### src/rtl/spi_reg_bridge.sv
// spi_reg_bridge
// Turns 3-byte SPI mode-0 frames (cmd, addr, data) into a single register-bus
// write, or into a register-bus read whose data is shifted back out on miso.
// The SPI pins are oversampled in the clk domain. No logic runs on sclk.
//
// Ports:
//   clk        system clock
//   rst        asynchronous active-low reset
//   sclk       SPI clock (CPOL=0, CPHA=0), asynchronous to clk
//   cs_n       SPI chip select, active-low
//   mosi       SPI data in, MSB first
//   miso       SPI data out, MSB first, forced to 0 while cs_n is high
//   writeb     register-bus write strobe, one clk wide
//   endereco   register-bus address
//   datain     register-bus write data
//   dataout    register-bus read data (combinational from the register block)
//   busy       high while a frame is being handled
//   frame_err  one-clk pulse on a bad command or an aborted frame
//
// state  | meaning
// -------+--------------------------------------------------------
// IDLE   | waiting for cs_n to fall
// CMD    | shifting in command byte (bits 1..8)
// ADDR   | shifting in address byte (bits 9..16)
// DATA   | shifting in data byte (bits 17..24); read data goes out on miso
// DONE   | frame complete, extra bits ignored until cs_n rises
// ERR    | bad command seen, rest of frame ignored until cs_n rises
module spi_reg_bridge #(
  parameter int SYNC_STAGES = 2
) (
  input  logic       clk,
  input  logic       rst,
  input  logic       sclk,
  input  logic       cs_n,
  input  logic       mosi,
  output logic       miso,
  output logic       writeb,
  output logic [7:0] endereco,
  output logic [7:0] datain,
  input  logic [7:0] dataout,
  output logic       busy,
  output logic       frame_err
);

  typedef enum logic [2:0] {
    S_IDLE, S_CMD, S_ADDR, S_DATA, S_DONE, S_ERR
  } state_t;

  logic [SYNC_STAGES-1:0] r_sclk_sync;
  logic [SYNC_STAGES-1:0] r_cs_sync;
  logic [SYNC_STAGES-1:0] r_mosi_sync;
  logic [SYNC_STAGES-1:0] r_vld;
  logic                   r_sclk_d;
  logic                   r_cs_d;
  logic                   r_armed;

  state_t     r_state;
  logic [4:0] r_bit_cnt;
  logic [7:0] r_rx;
  logic [7:0] r_tx;
  logic       r_is_wr;
  logic       r_load_tx;
  logic       r_miso;

  logic       w_sclk;
  logic       w_cs;
  logic       w_mosi;
  logic       w_sclk_rise;
  logic       w_sclk_fall;
  logic       w_cs_fall;
  logic       w_cs_rise;
  logic [7:0] w_rx_next;

  assign w_sclk      = r_sclk_sync[SYNC_STAGES-1];
  assign w_cs        = r_cs_sync[SYNC_STAGES-1];
  assign w_mosi      = r_mosi_sync[SYNC_STAGES-1];
  assign w_sclk_rise = w_sclk & ~r_sclk_d;
  assign w_sclk_fall = ~w_sclk & r_sclk_d;
  assign w_cs_fall   = ~w_cs & r_cs_d;
  assign w_cs_rise   = w_cs & ~r_cs_d;
  assign w_rx_next   = {r_rx[6:0], w_mosi};

  // The raw pin gates miso so the line is quiet as soon as the host deselects.
  assign miso = r_miso & ~cs_n;

  // Synchronizers reset to the idle bus level. r_vld tracks when the last
  // stage holds a real pin sample rather than its reset value; a frame may
  // only start once cs_n has really been seen high (r_armed), so a frame
  // already under way when reset releases is ignored.
  always_ff @(posedge clk or negedge rst) begin
    if (!rst) begin
      r_sclk_sync <= '0;
      r_cs_sync   <= '1;
      r_mosi_sync <= '0;
      r_vld       <= '0;
      r_sclk_d    <= 1'b0;
      r_cs_d      <= 1'b1;
      r_armed     <= 1'b0;
    end else begin
      r_sclk_sync <= {r_sclk_sync[SYNC_STAGES-2:0], sclk};
      r_cs_sync   <= {r_cs_sync[SYNC_STAGES-2:0], cs_n};
      r_mosi_sync <= {r_mosi_sync[SYNC_STAGES-2:0], mosi};
      r_vld       <= {r_vld[SYNC_STAGES-2:0], 1'b1};
      r_sclk_d    <= w_sclk;
      r_cs_d      <= w_cs;
      if (r_vld[SYNC_STAGES-1] && w_cs) r_armed <= 1'b1;
    end
  end

  always_ff @(posedge clk or negedge rst) begin
    if (!rst) begin
      r_state   <= S_IDLE;
      r_bit_cnt <= '0;
      r_rx      <= '0;
      r_tx      <= '0;
      r_is_wr   <= 1'b0;
      r_load_tx <= 1'b0;
      r_miso    <= 1'b0;
      writeb    <= 1'b0;
      endereco  <= '0;
      datain    <= '0;
      busy      <= 1'b0;
      frame_err <= 1'b0;
    end else begin
      writeb    <= 1'b0;
      frame_err <= 1'b0;
      r_load_tx <= 1'b0;
      // Read data is captured one cycle after endereco moves, giving the
      // register block's combinational read a full cycle.
      if (r_load_tx) r_tx <= dataout;

      case (r_state)
        S_IDLE: begin
          if (w_cs_fall && r_armed) begin
            r_state   <= S_CMD;
            r_bit_cnt <= '0;
            r_rx      <= '0;
            r_tx      <= '0;
            r_is_wr   <= 1'b0;
            r_miso    <= 1'b0;
            busy      <= 1'b1;
          end
        end

        S_CMD, S_ADDR, S_DATA: begin
          if (w_cs_rise) begin
            r_state <= S_IDLE;
            busy    <= 1'b0;
            if (r_bit_cnt != 5'd0) frame_err <= 1'b1;
          end else begin
            if (w_sclk_fall && (r_state == S_DATA) && !r_is_wr) begin
              r_miso <= r_tx[7];
              r_tx   <= {r_tx[6:0], 1'b0};
            end
            if (w_sclk_rise) begin
              r_rx      <= w_rx_next;
              r_bit_cnt <= r_bit_cnt + 5'd1;
              if ((r_state == S_CMD) && (r_bit_cnt == 5'd7)) begin
                if (w_rx_next == 8'h80) begin
                  r_is_wr <= 1'b1;
                  r_state <= S_ADDR;
                end else if (w_rx_next == 8'h00) begin
                  r_is_wr <= 1'b0;
                  r_state <= S_ADDR;
                end else begin
                  r_state   <= S_ERR;
                  frame_err <= 1'b1;
                end
              end else if ((r_state == S_ADDR) && (r_bit_cnt == 5'd15)) begin
                endereco  <= w_rx_next;
                r_load_tx <= 1'b1;
                r_state   <= S_DATA;
              end else if ((r_state == S_DATA) && (r_bit_cnt == 5'd23)) begin
                r_state <= S_DONE;
                if (r_is_wr) begin
                  datain <= w_rx_next;
                  writeb <= 1'b1;
                end
              end
            end
          end
        end

        S_DONE, S_ERR: begin
          if (w_cs_rise) begin
            r_state <= S_IDLE;
            busy    <= 1'b0;
          end
        end

        default: begin
          r_state <= S_IDLE;
          busy    <= 1'b0;
        end
      endcase
    end
  end

endmodule

### config.mk
export PLATFORM = ihp-sg13g2
export DESIGN_NAME = spi_reg_bridge
export DESIGN_NICKNAME = d
export VERILOG_FILES = /design/src/rtl/spi_reg_bridge.sv
export SDC_FILE = /design/constraint.sdc
export NUM_CORES = 1
export LEC_CHECK = 0
export BUFFER_PORTS_ARGS = -buffer_cell sg13g2_buf_2
export CORE_MARGIN = 35
export CORE_UTILIZATION = 60
export CTS_CLUSTER_DIAMETER = 120
export DETAILED_ROUTE_END_ITERATION = 16
export PLACE_DENSITY = 0.85
export SETUP_SLACK_MARGIN = 0.1
export SLEW_MARGIN = 20
export SYNTH_ARGS = -nofsm -noshare
export SYNTH_HDL_FRONTEND = slang
export SYNTH_SLANG_ARGS = --single-unit
### constraint.sdc
create_clock -name clk -period 1.9 [get_ports clk]
set_input_delay 0.38 -clock clk [delete_from_list [all_inputs] [get_ports clk]]
set_output_delay 0.38 -clock clk [all_outputs]
set_load 0.005 [all_outputs]
==> out/metrics.csv <==
metric;value;unit
die area;24760;sq um
finished layout cell area;4968;sq um
Setup Crit Path Kind;reg -> reg;
initial DRC count;77;
area delta synth->final;8.479;%
post-synthesis instance total;218;
Hold Buf Count CTS;0;
area share of the largest cell type after synthesis;0.5991;
worst slew pin tran;0.3074;ns
register bit count reported by yosys;56;
synth unique cells;31;
worst-path fanout max;8;
Final Slew Violations;0;
CP endpoint kind;flop;
FF-to-FF setup slack;0.46;ns
Hold Fails Final Rpt;0;
Pleak;168.7;nW
Mapped Avg Cell Area;21.01;sq um
Clock Root Buffer;buf_4;
later-pin clock latency in the skew report;0.23;ns
clock power share;0.162;
Vias;1724;
status;complete, no violations;
TritonCTS Buffers;9;
TritonRoute pass-1 iters;4;
Max Cap Violations;0;
WL/cell;28.16;um
XOR/XNOR share of the synthesized area;0;
# clock sinks;56;
post-synthesis simple-gate area fraction;0.1304;
max-fanout violation count;0;
Detail Placement HPWL;5.819;mm
worst path arrival time;1.55;ns
crit-path cells;nor2b_2 > nand4_1 > nor3_1 > buf_1 > mux2_1;
multiplexer area fraction after synthesis;0.1070;
Period minus WS final;1.441;ns
Total GRT Usage;0.04177;
worst min path class;reg -> reg;
Slew headroom;0.8774;
grt total ovfl;0;
largest net degree at the start of global routing;9;
post-synthesis compound-gate area fraction;0.1029;
peak supply drop;0.004775;V
Critical Path RT;2.01;ns
Clock Path Buffers;2;
pwr dens;495.2;nW/um^2
initial antenna violation count;0;
placeable core area;7225;sq um
H-Tree Depth;3;
Synth Net Count;231;
RSZ-0062 raised after global routing;no;
setup TNS;0;ns
Final setup viols;0;
DRC;0;
Port-buffer cells;32;
first-pass GRT wire length;11.58;mm
largest family of logic cells by synthesized area;simple AND/OR/NAND/NOR gates;
f_max;694.1;MHz
drt total wl;7.518;mm
Initial Util;0.6339;
setup bufs post-CTS;0;
ANT cells;0;
Worst-path clk slew;0.05;ns
CTS resizes;0;
Layout Skew;0.005532;ns
Row Count;22;
dpl cell area;4837;sq um
Final WS setup;0.4592;ns
leading area contributor after synthesis;dfrbpq_1;
switching pwr;0.0004673;W
die height;157.4;um
Total Nets Final;282;
post-route ant nets;0;
register area share after synthesis;0.5991;
register share of total power;0.715;
Post-Place Worst Slack;0.4727;ns
TritonCTS clock tree;built;
CP peak stage delay;0.27;ns
vias per std cell;6.457;
Startpoint Class;flop;
top-level I/O count;33;
yosys warns;1;
Comb power frac;0.123;
Die Width;157.4;um
Area contributors post-synth;dfrbpq_1, mux2_1, a22oi_1;
Worst path top cell family by delay;simple AND/OR/NAND/NOR gates;
Max stage delay cell, worst path;dfrbpq_1;
Worst Path Buf+Inv;1;
vias in the first global route;1771;
tap cells;0;
layout cell share with drive strength beyond 1;0.1723;
post-synth design cell area;4580;sq um
P_int;0.001993;W
final period utilization;0.7583;
Sw Ratio;0.1899;
GPL Wtd Cong;0.4924;
==> synthesized netlist by cell type <==
cell / number
or4_2: 1
mux2_1: 27
a21o_1: 7
inv_1: 17
nand2_1: 7
nor4_1: 1
nand4_1: 3
tiehi: 1
or2_1: 2
and2_1: 1
buf_16: 1
nand2b_1: 6
and3_1: 4
nor2_1: 7
o21ai_1: 14
and4_1: 3
a22oi_1: 15
a21oi_1: 7
buf_4: 4
buf_1: 2
nor4_2: 1
nand3b_1: 2
nand2b_2: 1
nor2b_2: 2
nor3_1: 5
nand3_1: 7
nor2b_1: 7
buf_8: 1
buf_2: 4
a221oi_1: 2
dfrbpq_1: 56
==> cells in the final DEF (no fill, tap or decap), drive strengths merged <==
cell type / instances
nand3: 7
and2: 1
nand4: 3
nor2b: 9
or4: 1
dfrbpq: 56
and3: 4
a21o: 7
inv: 17
tiehi: 1
a221oi: 2
nor3: 5
a21oi: 7
o21ai: 14
and4: 3
mux2: 27
nor2: 7
nand2b: 7
a22oi: 15
nand3b: 2
nor4: 2
nand2: 7
or2: 2
buf: 61
==> path summary, 6_finish.rpt <==
check                           depth (start not counted)          to       start
min in group asynchronous                               1  r_state[2]         rst
worst max-delay path                                    5   datain[4]  r_state[0]
worst max register to register                          5   datain[4]  r_state[0]
worst min register to register                          0    r_vld[1]    r_vld[0]
max in group asynchronous                               3     r_rx[0]         rst
worst min-delay path                                    0    r_vld[1]    r_vld[0]
==> stage by stage <==
| stage | hold WS, ns | power [W] | cells | utilization |
|---|---|---|---|---|
| after floorplan | 0.1836 | 0.001980 | 218 | - |
| after global placement | 0.1840 | 0.002063 | 258 | 0.6695 |
| after detailed placement | 0.1853 | 0.002075 | 258 | 0.6695 |
| after CTS | 0.1911 | 0.002465 | 267 | 0.6876 |
| after global routing | 0.1930 | 0.002539 | 267 | 0.6876 |
| final | 0.1909 | 0.002460 | 267 | 0.6876 |
==> final cells by class <==
type,count,area (sq um)
Multi-Input combinational cell,132,1559
Clock buffer,9,130.6
Fill cell,325,2257
Timing Repair Buffer,52,435.5
Tie cell,1,7.258
Sequential cell,56,2743
Inverter,17,92.53
==> cell families after synthesis <==
logic type | Yosys count
AND/OR/NAND/NOR | 60
flip-flops | 56
AO/OA/AOI/OAI | 45
buffers and inverters | 29
multiplexers | 27
other | 1
==> sequential cells by signal (all words and copies together) (netlist names), 2 cells and up <==
register and flops:
r_vld 2, r_bit_cnt 5, r_mosi_sync 2, endereco 8, r_sclk_sync 2, r_rx 7
r_tx 8, datain 8, r_cs_sync 2, r_state 3
==> layer usage <==
metal   wire (um)  part of all wire  track usage
Metal5          1           0.00013            0
Metal4        132             0.018            0
Metal3       3154              0.42      0.06254
Metal2       4229              0.56       0.1096
==> worst reg2reg max path: stages, from the launching register on <==
cell,delay (ns)
dfrbpq_1,0.27
nor2b_2,0.19
nand4_1,0.15
nor3_1,0.27
buf_1,0.24
mux2_1,0.20
==> power groups by stage <==
stage	logic (W)	clock network, W	registers (W)
6_report	0.000302	0.000399	0.00176
5_1_grt	0.000329	0.000450	0.00176
4_1_cts	0.000299	0.000410	0.00176
3_5_place_dp	0.000297	0	0.00178
3_3_place_gp	0.000292	0	0.00177
2_1_floorplan	0.000227	0	0.00175
Power figures use the tool's default switching activity.
